This run uses the ASAP7 PDK with modified .lib files. The gates' delay, capacitance and power values were changed, so the results differ from those of the original ASAP7. The other PDK files (.lef, .gds, wire RC) are unchanged.

===== config.mk =====
export PLATFORM = asap7
export DESIGN_NAME = demux_12_buffer
export DESIGN_NICKNAME = d
export VERILOG_FILES = /design/src/rtl/demux_12_buffer.sv
export SDC_FILE = /design/constraint.sdc
export NUM_CORES = 1
export LEC_CHECK = 0
export ABC_AREA = 1
export BUFFER_PORTS_ARGS = -buffer_cell BUFx2_ASAP7_75t_R
export CAP_MARGIN = 40
export CORE_MARGIN = 0.75
export CORE_UTILIZATION = 50
export CORNER = WC
export DETAILED_ROUTE_END_ITERATION = 10
export PLACE_DENSITY = 0.73
export SLEW_MARGIN = 20
export SYNTH_ARGS = -nofsm -noshare
export SYNTH_HDL_FRONTEND = slang
export SYNTH_SLANG_ARGS = --single-unit
export WC_NLDM_LIB_FILES = /design/modified/asap7sc7p5t_AO_RVT_SS_nldm_211120.lib /design/modified/asap7sc7p5t_INVBUF_RVT_SS_nldm_220122.lib /design/modified/asap7sc7p5t_OA_RVT_SS_nldm_211120.lib /design/modified/asap7sc7p5t_SIMPLE_RVT_SS_nldm_211120.lib /design/modified/asap7sc7p5t_SEQ_RVT_SS_nldm_220123.lib

===== constraint.sdc =====
# times in ps, capacitances in fF
create_clock -name clk -period 1140 [get_ports clk]
set_input_delay 57 -clock clk [delete_from_list [all_inputs] [get_ports clk]]
set_output_delay 57 -clock clk [all_outputs]
set_load 0.5 [all_outputs]

===== src/rtl/demux_12_buffer.sv =====
// demux_12_buffer: 1:2 demux feeding two show-ahead FIFO lanes, with per-lane overflow pulses.
// Optional macro DEMUX_ERR_CNT_EN enables the saturating error counter.
`default_nettype none

module demux_12_buffer #(
  parameter int WIDTH = 1,
  parameter int DEPTH = 4
) (
  input  logic                    clk,
  input  logic                    Reset_L,
  input  logic [WIDTH-1:0]        data_in,
  input  logic                    valid_in,
  input  logic                    sel_in,
  input  logic                    pop_A,
  input  logic                    pop_B,
  output logic [WIDTH-1:0]        data_A,
  output logic [WIDTH-1:0]        data_B,
  output logic                    valid_A,
  output logic                    valid_B,
  output logic [$clog2(DEPTH):0]  cnt_A,
  output logic [$clog2(DEPTH):0]  cnt_B,
  output logic                    ovf_A,
  output logic                    ovf_B,
  output logic [7:0]              err_cnt
);

  localparam int PW = $clog2(DEPTH);
  localparam int CW = PW + 1;

  logic [1:0]       push;
  logic [1:0]       pop;
  logic [1:0]       drop;
  logic [1:0]       ovf;
  logic [CW-1:0]    cnt  [2];
  logic [WIDTH-1:0] head [2];

  // Lane 0 is A (sel_in=0), lane 1 is B (sel_in=1).
  assign push = {valid_in & sel_in, valid_in & ~sel_in};
  assign pop  = {pop_B, pop_A};

  for (genvar l = 0; l < 2; l++) begin : g_lane
    logic [WIDTH-1:0] mem [DEPTH];
    logic [PW-1:0]    rd_ptr;
    logic [PW-1:0]    wr_ptr;
    logic [CW-1:0]    count;
    logic             ovf_q;
    logic             empty;
    logic             full;
    logic             do_push;
    logic             do_pop;

    assign empty   = (count == '0);
    assign full    = (count == CW'(DEPTH));
    assign do_pop  = pop[l] & ~empty;
    // A pop in the same edge frees the slot, so a full lane still accepts the push.
    assign do_push = push[l] & (~full | do_pop);
    assign drop[l] = push[l] & full & ~pop[l];

    always_ff @(posedge clk or negedge Reset_L) begin
      if (!Reset_L) begin
        rd_ptr <= '0;
        wr_ptr <= '0;
        count  <= '0;
        ovf_q  <= 1'b0;
      end else begin
        if (do_push) wr_ptr <= wr_ptr + PW'(1);
        if (do_pop)  rd_ptr <= rd_ptr + PW'(1);
        if (do_push && !do_pop)      count <= count + CW'(1);
        else if (do_pop && !do_push) count <= count - CW'(1);
        ovf_q <= drop[l];
      end
    end

    always_ff @(posedge clk) begin
      if (do_push && Reset_L) mem[wr_ptr] <= data_in;
    end

    assign head[l] = empty ? '0 : mem[rd_ptr];
    assign cnt[l]  = count;
    assign ovf[l]  = ovf_q;
  end

  assign data_A  = head[0];
  assign data_B  = head[1];
  assign cnt_A   = cnt[0];
  assign cnt_B   = cnt[1];
  assign valid_A = (cnt[0] != '0);
  assign valid_B = (cnt[1] != '0);
  assign ovf_A   = ovf[0];
  assign ovf_B   = ovf[1];

`ifdef DEMUX_ERR_CNT_EN
  logic [1:0] ign_pop;
  logic [1:0] n_ev;
  logic [8:0] err_sum;
  logic [7:0] err_q;

  assign ign_pop = pop & {cnt[1] == '0, cnt[0] == '0};
  // A lane cannot drop and ignore a pop in the same edge, so each lane adds at most one.
  assign n_ev    = {1'b0, drop[0] | ign_pop[0]} + {1'b0, drop[1] | ign_pop[1]};
  assign err_sum = {1'b0, err_q} + {7'd0, n_ev};

  always_ff @(posedge clk or negedge Reset_L) begin
    if (!Reset_L) err_q <= '0;
    else          err_q <= err_sum[8] ? 8'hFF : err_sum[7:0];
  end

  assign err_cnt = err_q;
`else
  assign err_cnt = '0;
`endif

endmodule

`default_nettype wire

===== asap7_excerpts/config.mk =====
# From asap7/config.mk (excerpt)
# The design's config.mk overrides what is set with ?=.
export DONT_USE_CELLS          = *x1p*_ASAP7* *xp*_ASAP7*
export DONT_USE_CELLS          += SDF* ICG*
export PLACE_DENSITY ?= 0.60
export MIN_ROUTING_LAYER       ?= M2
export MIN_CLK_ROUTING_LAYER   ?= M4
export MAX_ROUTING_LAYER       ?= M7

===== asap7_excerpts/tech.lef =====
# From asap7/lef/asap7_tech_1x_201209.lef (excerpt)
LAYER M2
  TYPE ROUTING ;
  DIRECTION HORIZONTAL ;
  WIDTH 0.018 ;
  PITCH 0.045 0.036 ;
END M2
LAYER M3
  TYPE ROUTING ;
  DIRECTION VERTICAL ;
  PITCH 0.036 ;
  WIDTH 0.018 ;
END M3
LAYER M4
  TYPE ROUTING ;
  DIRECTION HORIZONTAL ;
  PITCH 0.048 ;
  WIDTH 0.024 ;
END M4
LAYER M5
  TYPE ROUTING ;
  DIRECTION VERTICAL ;
  PITCH 0.048 ;
  WIDTH 0.024 ;
END M5
LAYER M6
  TYPE ROUTING ;
  DIRECTION HORIZONTAL ;
  PITCH 0.064 ;
  WIDTH 0.032 ;
END M6
LAYER M7
  TYPE ROUTING ;
  DIRECTION VERTICAL ;
  PITCH 0.064 ;
  WIDTH 0.032 ;
  TYPE ROUTING ;
  DIRECTION VERTICAL ;
END M7
# From asap7/lef/asap7sc7p5t_28_R_1x_220121a.lef (excerpt)
SITE asap7sc7p5t
  CLASS CORE ;
  SIZE 0.054 BY 0.270 ;
END asap7sc7p5t

===== asap7_excerpts/setRC.tcl =====
# From asap7/setRC.tcl (excerpt)
# Resistance in kohm and capacitance in fF, per um of wire. Final timing uses extracted values instead.
set_layer_rc -layer M2 -resistance 4.62311E-02 -capacitance 1.84542E-01
set_layer_rc -layer M3 -resistance 3.63251E-02 -capacitance 1.53955E-01
set_layer_rc -layer M4 -resistance 2.03083E-02 -capacitance 1.89434E-01
set_layer_rc -layer M5 -resistance 1.93005E-02 -capacitance 1.71593E-01
set_layer_rc -layer M6 -resistance 1.18619E-02 -capacitance 1.76146E-01
set_layer_rc -layer M7 -resistance 1.25311E-02 -capacitance 1.47030E-01
set_wire_rc -signal -resistance 3.23151E-02 -capacitance 1.73323E-01
set_wire_rc -clock -resistance 5.13971E-02 -capacitance 1.44549E-01

===== asap7_excerpts/modified/cells.lib =====
/* Modified .lib (not the original ASAP7 values) */
/* Excerpt of the modified library that the flow read. Cells: for some kinds of gate, the type with
   the most total area after synthesis of the first run. Some cells of the worst setup path after
   synthesis of the first run are included. Delay tables are given for some arcs of that path, cut
   to the rows and columns near its slews and loads. Of an arc's conditions, only those that set its
   delay on the path are kept. The other tables are samples, cut to their first index points. All
   files have the units and conditions of the first. Other cells, attributes and tables are omitted.
   */
/* /design/modified/asap7sc7p5t_AO_RVT_SS_nldm_211120.lib (modified) */
library (asap7sc7p5t_AO_RVT_SS_nldm_211120) {
  delay_model : table_lookup;
  capacitive_load_unit (1,ff);
  leakage_power_unit : "1pW";
  time_unit : "1ps";
  voltage_unit : "1V";
  nom_voltage : 0.63;
  lu_table_template (delay_template_7x7_x1) {
    variable_1 : input_net_transition;
    variable_2 : total_output_net_capacitance;
  }
  cell (AOI21x1_ASAP7_75t_R) {
    area : 0.11664;
    leakage_power () {
      value : 1573.63;
    }
    pin (Y) {
      direction : output;
      function : "(!A1 * !B) + (!A2 * !B)";
      timing () {
        related_pin : "A1";
        timing_sense : negative_unate;
        timing_type : combinational;
        cell_rise (delay_template_7x7_x1) {
          index_1 ("5, 10");
          index_2 ("0.36, 0.72");
          values ( \
            "11.4423, 13.7776", \
            "12.5717, 14.924" \
          );
        }
      }
    }
    pin (A1) {
      direction : input;
      capacitance : 1.24563;
    }
    pin (A2) {
      direction : input;
      capacitance : 1.07128;
    }
    pin (B) {
      direction : input;
      capacitance : 1.29028;
    }
  }
}
/* /design/modified/asap7sc7p5t_INVBUF_RVT_SS_nldm_220122.lib (modified) */
library (asap7sc7p5t_INVBUF_RVT_SS_nldm_211120) {
  lu_table_template (delay_template_7x7_x1) {
    variable_1 : input_net_transition;
    variable_2 : total_output_net_capacitance;
  }
  cell (BUFx2_ASAP7_75t_R) {
    area : 0.0729;
    leakage_power () {
      value : 1697.31;
    }
    pin (Y) {
      direction : output;
      function : "A";
      timing () {
        related_pin : "A";
        timing_sense : positive_unate;
        timing_type : combinational;
        cell_rise (delay_template_7x7_x1) {
          index_1 ("5, 10, 20");
          index_2 ("1.44, 2.88");
          values ( \
            "16.1087, 19.6052", \
            "17.3608, 20.8729", \
            "19.732, 23.2125" \
          );
        }
      }
    }
    pin (A) {
      direction : input;
      capacitance : 0.63819;
    }
  }
  cell (INVx1_ASAP7_75t_R) {
    area : 0.04374;
    leakage_power () {
      value : 396.008;
    }
    pin (Y) {
      direction : output;
      function : "!A";
      timing () {
        related_pin : "A";
        timing_sense : negative_unate;
        timing_type : combinational;
        cell_rise (delay_template_7x7_x1) {
          index_1 ("20, 40, 80, 160");
          index_2 ("1.44, 2.88, 5.76");
          values ( \
            "13.6196, 19.9346, 32.4383", \
            "18.2418, 25.0959, 37.6358", \
            "24.481, 33.9483, 47.9662", \
            "32.5455, 45.7739, 65.4301" \
          );
        }
      }
    }
    pin (A) {
      direction : input;
      capacitance : 0.879724;
    }
  }
}
/* /design/modified/asap7sc7p5t_OA_RVT_SS_nldm_211120.lib (modified) */
library (asap7sc7p5t_OA_RVT_SS_nldm_211120) {
  lu_table_template (delay_template_7x7_x1) {
    variable_1 : input_net_transition;
    variable_2 : total_output_net_capacitance;
  }
  power_lut_template (power_template_7x7_x1) {
    variable_1 : input_transition_time;
    variable_2 : total_output_net_capacitance;
  }
  cell (OAI21x1_ASAP7_75t_R) {
    area : 0.11664;
    leakage_power () {
      value : 1107.34;
    }
    pin (Y) {
      direction : output;
      function : "(!A1 * !A2) + (!B)";
      timing () {
        related_pin : "B";
        timing_sense : negative_unate;
        timing_type : combinational;
        when : "(!A1 * A2)";
        cell_rise (delay_template_7x7_x1) {
          index_1 ("20, 40, 80");
          index_2 ("0.72, 1.44, 2.88");
          values ( \
            "8.66382, 10.625, 13.7998", \
            "11.4365, 14.1756, 18.4156", \
            "14.868, 18.7486, 24.7804" \
          );
        }
      }
      internal_power () {
        related_pin : "B";
        when : "(!A1 * A2)";
        rise_power (power_template_7x7_x1) {
          index_1 ("5, 10");
          index_2 ("0.72, 1.44");
          values ( \
            "0.148378, 0.150235", \
            "0.145741, 0.147594" \
          );
        }
      }
    }
    pin (A1) {
      direction : input;
      capacitance : 1.19276;
    }
    pin (A2) {
      direction : input;
      capacitance : 1.01427;
    }
    pin (B) {
      direction : input;
      capacitance : 1.35437;
    }
  }
}
/* /design/modified/asap7sc7p5t_SIMPLE_RVT_SS_nldm_211120.lib (modified) */
library (asap7sc7p5t_SIMPLE_RVT_SS_nldm_211120) {
  lu_table_template (delay_template_7x7_x1) {
    variable_1 : input_net_transition;
    variable_2 : total_output_net_capacitance;
  }
  power_lut_template (power_template_7x7_x1) {
    variable_1 : input_transition_time;
    variable_2 : total_output_net_capacitance;
  }
  cell (AND3x1_ASAP7_75t_R) {
    area : 0.08748;
    leakage_power () {
      value : 1221.32;
    }
    pin (Y) {
      direction : output;
      function : "(A * B * C)";
      timing () {
        related_pin : "A";
        timing_sense : positive_unate;
        timing_type : combinational;
        cell_rise (delay_template_7x7_x1) {
          index_1 ("5, 10, 20");
          index_2 ("0.72, 1.44, 2.88");
          values ( \
            "29.4503, 34.8078, 44.1021", \
            "30.562, 35.8879, 45.2088", \
            "33.1102, 38.4517, 47.7661" \
          );
        }
      }
    }
    pin (A) {
      direction : input;
      capacitance : 0.724242;
    }
    pin (B) {
      direction : input;
      capacitance : 0.674696;
    }
    pin (C) {
      direction : input;
      capacitance : 0.673653;
    }
  }
  cell (FAx1_ASAP7_75t_R) {
    area : 0.20412;
    leakage_power () {
      value : 1408.29;
    }
    pin (CON) {
      direction : output;
      function : "(!A * !B) + (!A * !CI) + (!B * !CI)";
      timing () {
        related_pin : "CI";
        timing_sense : negative_unate;
        timing_type : combinational;
        when : "(!A * B)";
        cell_rise (delay_template_7x7_x1) {
          index_1 ("20, 40, 80");
          index_2 ("0.72, 1.44, 2.88");
          values ( \
            "24.6499, 31.9832, 46.3485", \
            "29.3824, 36.6062, 51.1174", \
            "37.7293, 46.3096, 60.6661" \
          );
        }
      }
    }
    pin (SN) {
      direction : output;
      function : "(A * B * !CI) + (A * !B * CI) + (!A * B * CI) + (!A * !B * !CI)";
    }
    pin (A) {
      direction : input;
      capacitance : 2.20266;
    }
    pin (B) {
      direction : input;
      capacitance : 2.4101;
    }
    pin (CI) {
      direction : input;
      capacitance : 1.82889;
    }
  }
  cell (NAND2x1_ASAP7_75t_R) {
    area : 0.08748;
    leakage_power () {
      value : 520.149;
    }
    pin (Y) {
      direction : output;
      function : "(!A) + (!B)";
      internal_power () {
        related_pin : "B";
        rise_power (power_template_7x7_x1) {
          index_1 ("5, 10, 20");
          index_2 ("0.72, 1.44, 2.88");
          values ( \
            "0.133157, 0.137322, 0.140352", \
            "0.127688, 0.132904, 0.136516", \
            "0.123442, 0.126255, 0.131521" \
          );
        }
      }
    }
    pin (A) {
      direction : input;
      capacitance : 0.989642;
    }
    pin (B) {
      direction : input;
      capacitance : 0.989155;
    }
  }
  cell (NAND3x1_ASAP7_75t_R) {
    area : 0.16038;
    pin (Y) {
      direction : output;
      function : "(!A) + (!B) + (!C)";
      timing () {
        related_pin : "C";
        timing_sense : negative_unate;
        timing_type : combinational;
        cell_fall (delay_template_7x7_x1) {
          index_1 ("20, 40");
          index_2 ("0.72, 1.44");
          values ( \
            "12.4181, 14.8247", \
            "14.9311, 17.6491" \
          );
        }
      }
    }
    pin (A) {
      direction : input;
      capacitance : 1.28967;
    }
    pin (B) {
      direction : input;
      capacitance : 1.25309;
    }
    pin (C) {
      direction : input;
      capacitance : 1.19763;
    }
  }
  cell (NOR2x1_ASAP7_75t_R) {
    area : 0.08748;
    leakage_power () {
      value : 743.892;
    }
    pin (Y) {
      direction : output;
      function : "(!A * !B)";
    }
    pin (A) {
      direction : input;
      capacitance : 0.968411;
    }
    pin (B) {
      direction : input;
      capacitance : 0.984324;
    }
  }
  cell (NOR2x2_ASAP7_75t_R) {
    area : 0.1458;
    pin (Y) {
      direction : output;
      function : "(!A * !B)";
      timing () {
        related_pin : "A";
        timing_sense : negative_unate;
        timing_type : combinational;
        cell_fall (delay_template_7x7_x1) {
          index_1 ("10, 20, 40, 80");
          index_2 ("1.44, 2.88, 5.76, 11.52");
          values ( \
            "13.2218, 16.8021, 23.7409, 37.4255", \
            "16.8192, 20.3953, 27.3232, 41.0216", \
            "22.7792, 27.3705, 34.7895, 48.2925", \
            "31.373, 37.5301, 47.5911, 63.514" \
          );
        }
      }
    }
    pin (A) {
      direction : input;
      capacitance : 1.86443;
    }
    pin (B) {
      direction : input;
      capacitance : 1.98504;
    }
  }
  cell (OR3x1_ASAP7_75t_R) {
    area : 0.08748;
    leakage_power () {
      value : 1057.53;
    }
    pin (Y) {
      direction : output;
      function : "(A) + (B) + (C)";
      timing () {
        related_pin : "A";
        timing_sense : positive_unate;
        timing_type : combinational;
        cell_rise (delay_template_7x7_x1) {
          index_1 ("5, 10");
          index_2 ("0.72, 1.44, 2.88");
          values ( \
            "14.6306, 18.3371, 25.4394", \
            "15.957, 19.6816, 26.8174" \
          );
        }
      }
    }
    pin (A) {
      direction : input;
      capacitance : 0.807293;
    }
    pin (B) {
      direction : input;
      capacitance : 0.751027;
    }
    pin (C) {
      direction : input;
      capacitance : 0.751793;
    }
  }
  cell (TIEHIx1_ASAP7_75t_R) {
    area : 0.04374;
    leakage_power () {
      value : 0.519119;
    }
    pin (H) {
      direction : output;
      function : "1";
    }
  }
  cell (XOR2x2_ASAP7_75t_R) {
    area : 0.16038;
    leakage_power () {
      value : 2172.41;
    }
    pin (Y) {
      direction : output;
      function : "(A * !B) + (!A * B)";
      timing () {
        related_pin : "A";
        timing_sense : positive_unate;
        timing_type : combinational;
        when : "!B";
        cell_rise (delay_template_7x7_x1) {
          index_1 ("5, 10");
          index_2 ("1.44, 2.88, 5.76");
          values ( \
            "32.7206, 38.7684, 49.1889", \
            "34.1634, 40.1983, 50.6114" \
          );
        }
      }
    }
    pin (A) {
      direction : input;
      capacitance : 0.872673;
    }
    pin (B) {
      direction : input;
      capacitance : 0.928191;
    }
  }
}
/* /design/modified/asap7sc7p5t_SEQ_RVT_SS_nldm_220123.lib (modified) */
library (asap7sc7p5t_SEQ_RVT_SS_nldm_220123) {
  lu_table_template (delay_template_7x7) {
    variable_1 : input_net_transition;
    variable_2 : total_output_net_capacitance;
  }
  power_lut_template (passive_power_template_7x1) {
    variable_1 : input_transition_time;
  }
  cell (DFFASRHQNx1_ASAP7_75t_R) {
    area : 0.37908;
    leakage_power () {
      value : 1761.93;
    }
    pin (QN) {
      direction : output;
      function : "IQN";
      timing () {
        related_pin : "CLK";
        timing_sense : non_unate;
        timing_type : rising_edge;
        cell_fall (delay_template_7x7) {
          index_1 ("5, 10");
          index_2 ("2.88, 5.76");
          values ( \
            "107.011, 128.177", \
            "108.922, 130.075" \
          );
        }
      }
    }
    pin (CLK) {
      direction : input;
      capacitance : 0.507759;
      internal_power () {
        when : "(!D * !RESETN * !SETN * !QN)";
        rise_power (passive_power_template_7x1) {
          index_1 ("5, 10");
          values ( \
            "0.11887, 0.11799" \
          );
        }
      }
    }
    pin (D) {
      direction : input;
      capacitance : 0.617539;
    }
    pin (RESETN) {
      direction : input;
      capacitance : 0.823709;
    }
    pin (SETN) {
      direction : input;
      capacitance : 1.2009;
    }
    ff (IQN,IQNN) {
      clear : "!SETN";
      clocked_on : "CLK";
      next_state : "!D";
      preset : "!RESETN";
    }
  }
}

The following results are with the modified .lib, not the original.
Use of the excerpt's cells after synthesis of the first run.
Cells by type: DFFASRHQNx1 (count 16, area 6.065 µm²); OAI21x1 (count 34, area 3.966 µm²); NAND2x1 (count 22, area 1.925 µm²); INVx1 (count 39, area 1.706 µm²); XOR2x2 (count 6, area 0.962 µm²); OR3x1 (count 10, area 0.875 µm²); NAND3x1 (count 5, area 0.802 µm²); BUFx2 (count 8, area 0.583 µm²); NOR2x1 (count 6, area 0.525 µm²); NOR2x2 (count 3, area 0.437 µm²); FAx1 (count 2, area 0.408 µm²); AOI21x1 (count 2, area 0.233 µm²); AND3x1 (count 1, area 0.087 µm²); TIEHIx1 (count 1, area 0.044 µm²); types not in the excerpt (10) (count 25, area 4.053 µm²); total (count 180, area 22.672 µm²).

Slew, load and delay along the worst setup path after synthesis of the first run. No wires, ideal clock.

Path kind: register to register. Launch clock arrival: 0.0 ps.

Arc by arc: DFFASRHQNx1 (pins CLK -> QN, transitions rise -> fall, input slew 0.0 ps, fanout 4, output load 5.43 fF, cell delay 123.8 ps, arrival at the output 123.8 ps); NAND2x1 (pins A -> Y, transitions fall -> rise, input slew 86.4 ps, fanout 3, output load 3.09 fF, cell delay 44.5 ps, arrival at the output 168.3 ps); OAI21x1 (pins A2 -> Y, transitions rise -> fall, input slew 52.1 ps, fanout 6, output load 5.93 fF, cell delay 30.6 ps, arrival at the output 199.0 ps); INVx1 (pins A -> Y, transitions fall -> rise, input slew 43.2 ps, fanout 2, output load 3.00 fF, cell delay 26.3 ps, arrival at the output 225.3 ps); NOR2x2 (pins A -> Y, transitions rise -> fall, input slew 35.1 ps, fanout 3, output load 3.85 fF, cell delay 28.1 ps, arrival at the output 253.4 ps); FAx1 (pins CI -> CON, transitions fall -> rise, input slew 41.4 ps, fanout 2, output load 2.23 fF, cell delay 44.9 ps, arrival at the output 298.3 ps); INVx1 (pins A -> Y, transitions rise -> fall, input slew 80.4 ps, fanout 1, output load 1.35 fF, cell delay 21.3 ps, arrival at the output 319.7 ps); OAI21x1 (pins B -> Y, transitions fall -> rise, input slew 22.5 ps, fanout 2, output load 2.08 fF, cell delay 12.5 ps, arrival at the output 332.2 ps); NAND3x1 (pins C -> Y, transitions rise -> fall, input slew 29.9 ps, fanout 1, output load 0.95 fF, cell delay 14.5 ps, arrival at the output 346.7 ps); NAND2x1 (pins A -> Y, transitions fall -> rise, input slew 21.9 ps, fanout 1, output load 0.62 fF, cell delay 15.2 ps, arrival at the output 361.9 ps).

Arrival: 361.9 ps. Data required time: 1104.1 ps. Path slack: 742.2 ps.

The following results are with the modified .lib, not the original.
==> results of run 1 <==
==> power by group through the flow <==
stage          Sequential [uW]  Clock [uW]  Combinational (uW)
2_1_floorplan             31.7           0                49.7
3_3_place_gp              32.8           0                57.8
3_5_place_dp              33.1           0                58.9
4_1_cts                   32.7        8.94                59.1
5_1_grt                   33.6        9.47                62.6
6_report                  32.5        8.64                58.6
==> state kept, by name, summed over array words and instances, names as in the netlist <==
name / cells
g_lane.mem: 8
ovf_A: 1
g_lane.rd_ptr: 4
cnt_B: 3
g_lane.wr_ptr: 4
ovf_B: 1
cnt_A: 3
==> cell families after synthesis <==
| logic type | count (synthesis) | synth area share (%) |
|---|---|---|
| AO/OA/AOI/OAI | 42 | 21.1 |
| AND/OR/NAND/NOR | 51 | 22.6 |
| buffers and inverters | 51 | 11.3 |
| other | 2 | 0.386 |
| XOR/XNOR | 8 | 5.79 |
| adder cells (fa/ha/maj) | 2 | 1.80 |
| flip-flops | 24 | 37.0 |
==> Yosys cell counts <==
cell / n
OR3x1: 10
DFFASRHQNx1: 16
INVx4: 1
NOR2x1: 6
NAND2x1: 22
INVx1: 39
AOI21x1: 2
OAI21x1: 34
DFFHQNx1: 8
NAND2x2: 2
FAx1: 2
NOR2x2: 3
XOR2x1: 2
NAND3x1: 5
XOR2x2: 6
INVx3: 1
AO21x1: 2
INVx2: 2
BUFx2: 8
OR2x2: 2
TIEHIx1: 1
TIELOx1: 1
AND3x1: 1
OA21x2: 4
==> per-layer routing <==
metal / track usage [%] / share of wire (%)
M7: 0 / 0
M6: 0 / 0
M5: 2.72 / 4.2
M4: 2.21 / 6.6
M3: 14.6 / 52
M2: 13.4 / 37
==> worst max-delay path: cells and delay by family, from the launching register on <==
| family | cells | cell delay, ps |
|---|---|---|
| compound gates | 2 | 44 |
| fa+ha+maj | 1 | 50 |
| buf+inv | 2 | 51 |
| flops | 1 | 146 |
| simple gates | 4 | 105 |
==> final timing paths <==
| kind | slack, ps | to |
|---|---|---|
| worst max-delay path | 719 | cnt_B[2] |
| worst min-delay path | 11 | ovf_B |
| worst max register to register | 719 | cnt_B[2] |
| worst min register to register | 79 | g_lane[1].mem[0] |
| max in group asynchronous | 1087 | g_lane[0].rd_ptr[1] |
| min in group clk | 32 | ovf_A |
==> layout make-up <==
class                   count  area [sq um]  area share, %
clock buffers               3         0.219          0.838
clock inverters             1        0.0583          0.223
inverters                  43          1.98           7.59
multi-input cells         103          11.6           44.5
flip-flops and latches     24          8.40           32.2
well taps                  48          1.40           5.36
tie cells                  24          1.05           4.02
repair buffers             19          1.39           5.30
==> stage by stage <==
stage	hold slack [ps]	utilization, %	instance area (sq um)	power [uW]	worst slack, ps
floorplan	27.9	-	23.6	81.3	742
global placement	70.4	59.4	25.8	90.6	725
detailed placement	70.8	59.4	25.8	92.0	721
CTS	13.3	60.2	26.1	101	718
global route	12.3	60.2	26.1	106	702
finish	11.3	60.2	26.1	99.7	719
==> metrics.md, run 1 <==
| Metric | Value |
|---|---|
| Biggest cell delay along the critical path | `146 ps` |
| DR iter-0 viols | `7` |
| Mean Syn Cell Area | `0.126 sq um` |
| Total GRT Usage | `under 10%` |
| Worst Skew | `6.39 ps` |
| CP arrival | `451 ps` |
| Crit-path cells | `NAND2x1, OAI21x1, INVx1, NOR2x2, FAx1, INVx1, OAI21x1, NAND3x1, NAND2x1` |
| Tcrit/Tclk final | `about 37%` |
| M2 Routed Length | `123 um` |
| Die Wd | `8.23 um` |
| DRC viols | `0` |
| Most common cell after layout, fill and taps aside | `INVx1` |
| Critical path required time | `1170 ps` |
| Status | `completed` |
| Final Net Count | `227` |
| Part of the power in registers | `32.6%` |
| Syn Inst Count | `180` |
| Fin cells | `265` |
| Layout fillers | `235` |
| Minimum clock period | `approximately 420 ps` |
| I/O Buffers | `18` |
| Final Hold Viols | `0` |
| Unique cell type count in the Yosys netlist | `24` |
| Largest cells by area after synthesis | `DFFASRHQNx1, OAI21x1, DFFHQNx1, NAND2x1, INVx1` |
| Pwr/cell area | `3820 nW/um^2` |
| Clk pwr share | `8.7%` |
| Clk sinks | `24` |
| CTS clk-pin slew, worst paths | `49 ps` |
| M4 routed WL | `22 um` |
| Top-Level Pins | `27` |
| Beginning of the critical path | `cnt_B[1]` |
| Worst vdd ir | `814 uV` |
| Internal | `41.1 uW` |
| CP max FO | `6` |
| Initial Utilization | `52.3%` |
| Num CTS Buffers | `3` |
| Setup violators final | `0` |
| Flops & latches, synth | `24` |
| Post-CTS Resized | `0` |
| Register area share after synthesis | `a little under two fifths` |
| Skew-Pair Late Insertion Delay | `51 ps` |
| First-pass DRT Iterations | `3` |
| Antenna cells | `0` |
| Commonest cells after routing, fill and taps aside | `INVx1, OAI21x1, NAND2x1, BUFx2` |
| Sw Share | `58.7%` |
| Fmax | `roughly 2400 MHz` |
| M3 WL | `roughly 180 um` |
| Setup bufs post-CTS | `0` |
| Via/cell ratio | `5.30` |
| TritonCTS clock tree | `done` |
| Leakage | `around 0.13 uW` |
| Comb pwr share | `58.7%` |
| H-tree Lvls | `1` |
| CTS Root Cell | `BUFx2` |
| Core Box Area | `43.4 sq um` |
| Synth-to-Final Area Change | `15.2%` |
| Routed len/inst | `1.26 um` |
| Row count | `24` |
| Worst setup EP type | `flop` |
| Maxcap violations | `0` |
| Congestion Overflow GR | `0` |
| Critical path class | `reg2reg` |
| GPL Wtd Cong | `0.524` |
| Total net switching power | `58.5 uW` |
| Post-Syn Area | `between 20 and 25 sq um` |
| Largest net degree at the start of global routing | `22` |
| Worst path slowest cell | `DFFASRHQNx1` |
| Critical path launch point type | `flop` |
| Reg2reg start | `cnt_B[1]` |
| Die H | `~8 um` |
| Cells after DPL | `between 200 and 300` |
| Setup TNS | `0 ps` |
| Dpl hpwl | `roughly 280 um` |
| Clock tree buffer depth | `2` |
| Synth warn | `1` |
| First-pass GRT wire length | `a little under 600 um` |
| Worst Max-Slew Pin Slew | `approximately 120 ps` |
| RSZ-0062 raised after global routing | `no` |
| Vias in the first global route | `1415` |
| Synth area leader | `DFFASRHQNx1` |
| Max Slew Vio Count | `0` |
| Antenna-violating nets left | `0` |
| Share of post-route cells with drive strength above 1 | `20.3%` |
| Vias | `approximately 1.4k` |
| Relative slew slack | `between 60% and 70%` |
| Die area | `67.8 sq um` |
| Yosys top cell area share | `~27%` |
| Worst reg-to-reg path cell count | `9` |
| Final WL | `335 um` |
| Hold_buf cts | `1` |
| Worst min path class | `in2async` |
No activity file was read; power rests on OpenSTA's default activity.
==> run 2: changes to the inputs <==
PLACE_DENSITY = 0.76   (was 0.73)
clock period = 360 ps   (was 1140 ps; I/O delays follow)
The following results are with the modified .lib, not the original.
==> run 2 against run 1 <==
Routed wire length up 1.5%. Clock power rose to 3.3 times the previous value. Via count up 8.3%. Sequential share of layout area down 1.7 points. Worst hold slack worse by 4.8 ps. Cell count up 7.2%. First-iteration DRC count down 57%. Core utilization up 3.4 points. Die area unchanged. Maximum frequency up 22%. Clock skew down 0.48 ps. Critical path type unchanged. Critical endpoint is now cnt_A[2]. Largest power group unchanged.
==> metrics.md, run 2 (same netlist as run 1, synthesis figures left out) <==
| Metric | Value |
|---|---|
| Status | `completed (unchanged)` |
| Via/cell ratio | `5.35 (was 5.30)` |
| Clk sinks | `24 (unchanged)` |
| M4 usage | `1.60% (was 2.21%)` |
| Total net switching power | `190 uW (was 58.5 uW)` |
| M2 Routed Length | `127 um (was 123 um)` |
| Die area | `67.8 sq um (unchanged)` |
| Vias | `1520 (was 1404)` |
| Synth-to-Final Area Change | `21.7% (was 15.2%)` |
| Fmax | `2900 MHz (was 2380 MHz)` |
| First-pass GRT wire length | `620 um (was 583 um)` |
| CTS clk-pin slew, worst paths | `50 ps (was 49 ps)` |
| Commonest cells after routing, fill and taps aside | `INVx1, BUFx2, OAI21x1 (was INVx1, OAI21x1, NAND2x1, BUFx2)` |
| Share of post-route cells with drive strength above 1 | `26.7% (was 20.3%)` |
| First-pass DRT Iterations | `2 (was 3)` |
| Largest register FFs | `8 (unchanged)` |
| Largest net degree at the start of global routing | `17 (was 22)` |
| Setup TNS | `0 ps (unchanged)` |
| Leakage | `0.147 uW (was 0.127 uW)` |
| Most used routing layer | `M2 (was M3)` |
| Tcrit/Tclk final | `95.6% (was 36.9%)` |
| H-tree Lvls | `1 (unchanged)` |
| RSZ-0062 raised after global routing | `no (unchanged)` |
| Initial Utilization | `52.3% (unchanged)` |
| CTS Root Cell | `BUFx2 (unchanged)` |
| Sw Share | `57.4% (was 58.7%)` |
| M3 WL | `173 um (was 175 um)` |
| Design area | `27.6 sq um (was 26.1 sq um)` |
| Row count | `24 (unchanged)` |
| TritonCTS clock tree | `done (unchanged)` |
| GPL Wtd Cong | `0.504 (was 0.524)` |
| Fin cells | `284 (was 265)` |
| DRC viols | `0 (unchanged)` |
| Max Slew Vio Count | `0 (unchanged)` |
| Register with the most flip-flops | `g_lane.mem (unchanged)` |
| Part of the power in registers | `27.1% (was 32.6%)` |
| Routed len/inst | `1.20 um (was 1.26 um)` |
| Die Wd | `8.23 um (unchanged)` |
| Placed Area | `26.6 sq um (was 25.8 sq um)` |
| Die H | `8.23 um (unchanged)` |
| Vias in the first global route | `1496 (was 1415)` |
| Final Net Count | `246 (was 227)` |
| DR iter-0 viols | `3 (was 7)` |
| Final core utilization | `63.6% (was 60.2%)` |
| CP arrival | `375 ps (was 451 ps)` |
| Pwr/cell area | `12000 nW/um^2 (was 3820 nW/um^2)` |
| Final Hold Viols | `0 (unchanged)` |
| Biggest regs | `g_lane.mem x8, g_lane.rd_ptr x4, g_lane.wr_ptr x4 (unchanged)` |
| Internal | `141 uW (was 41.1 uW)` |
| Minimum clock period | `344 ps (was 421 ps)` |
| M3 GRT Util | `13.8% (was 14.6%)` |
| Dpl hpwl | `269 um (was 283 um)` |
| Cells after DPL | `270 (was 260)` |
| Comb pwr share | `64.3% (was 58.7%)` |
| Total power | `331 uW (was 99.7 uW)` |
| Final WL | `340 um (was 335 um)` |
| Antenna cells | `0 (unchanged)` |
| Total GRT Usage | `7.09% (was 6.77%)` |
| Clk pwr share | `8.7% (about the same)` |
| M4 routed WL | `25 um (was 22 um)` |
| Worst Max-Slew Pin Slew | `115 ps (about the same)` |
| Critical path required time | `391 ps (was 1170 ps)` |
| Critical path class | `reg2reg (unchanged)` |
| Worst Skew | `5.91 ps (was 6.39 ps)` |
| Post-CTS Resized | `0 (unchanged)` |
| I/O Buffers | `18 (unchanged)` |
| Antenna-violating nets left | `0 (unchanged)` |
| Core Box Area | `43.4 sq um (unchanged)` |
| M2 usage in global routing | `16.6% (was 13.4%)` |
| Skew-Pair Late Insertion Delay | `51 ps (about the same)` |
| Worst setup EP type | `flop (unchanged)` |
| Setup violators final | `0 (unchanged)` |
| CP max FO | `3 (was 6)` |
| Top-Level Pins | `27 (unchanged)` |
| Worst min path class | `in2reg (was in2async)` |
| Num CTS Buffers | `3 (unchanged)` |
| Clock tree buffer depth | `2 (unchanged)` |
| Worst vdd ir | `2520 uV (was 814 uV)` |
| Critical path launch point type | `flop (unchanged)` |
| Maxcap violations | `0 (unchanged)` |
| Congestion Overflow GR | `0 (unchanged)` |
| Relative slew slack | `63.9% (about the same)` |
==> run 2: cell types whose count changed in the layout (fill, tap and decap cells not counted) <==
cell	delta
BUFx3	+1
BUFx6f	+1
BUFx2	+17
INVx3	+1
INVx2	-1
==> run 2: path summary, 6_finish.rpt <==
kind	start	endpoint	cells after the start	slack, ps
hold reg to reg	g_lane[1].mem[2]	g_lane[1].mem[2]	3	79
setup reg to reg	cnt_A[1]	cnt_A[2]	9	16
hold / removal	pop_B	ovf_B	6	6
setup / recovery	cnt_A[1]	cnt_A[2]	9	16
min in group asynchronous	Reset_L	ovf_B	4	12
max in group asynchronous	Reset_L	g_lane[0].wr_ptr[1]	4	309
==> run 2: layout make-up <==
cell class | count | area [sq um]
Tie cell | 24 | 1.05
Multi-Input combinational cell | 103 | 11.6
Tap cell | 48 | 1.40
Inverter | 43 | 1.98
Fill cell | 255 | 15.8
Clock buffer | 3 | 0.219
Sequential cell | 24 | 8.40
Clock inverter | 1 | 0.0729
Timing Repair Buffer | 38 | 2.86
==> run 2: per-layer routing <==
layer,up-vias,share of wire [%]
M5,0,3.8
M1,625,-
M7,-,0
M6,0,0
M3,64,51
M2,810,37
M4,21,7.4
==> run 2: metrics by stage <==
stage               hold slack [ps]  setup WS, ps
finish                         6.50          15.7
global route                   6.29          2.19
CTS                            4.11          11.1
global placement               30.4          18.7
detailed placement             31.1          14.3
floorplan                     -11.1         -37.5
==> run 2: power groups by stage <==
stage / clock network [uW] / registers (uW) / logic (uW)
final: 28.7 / 89.6 / 213
after global routing: 31.2 / 92.5 / 228
after CTS: 29.6 / 91.6 / 210
after detailed placement: 0 / 92.6 / 208
after global placement: 0 / 92.4 / 206
after floorplan: 0 / 100 / 157
==> run 2: repair_timing <==
action | 4_1_cts | 5_1_grt
endpoints found under the hold margin | 18 | 0
hold buffers | 8 | 0
setup buffers | 0 | 2
setup endpoints to repair | 0 | 1
==> run 2: critical path, cell delays in order (launching register included) <==
cell and delay [ps]:
DFFASRHQNx1 114, NAND2x1 35, OAI21x1 16, INVx1 20
NOR2x2 29, FAx1 44, INVx1 21, OAI21x1 13
NAND3x1 15, NAND2x1 14
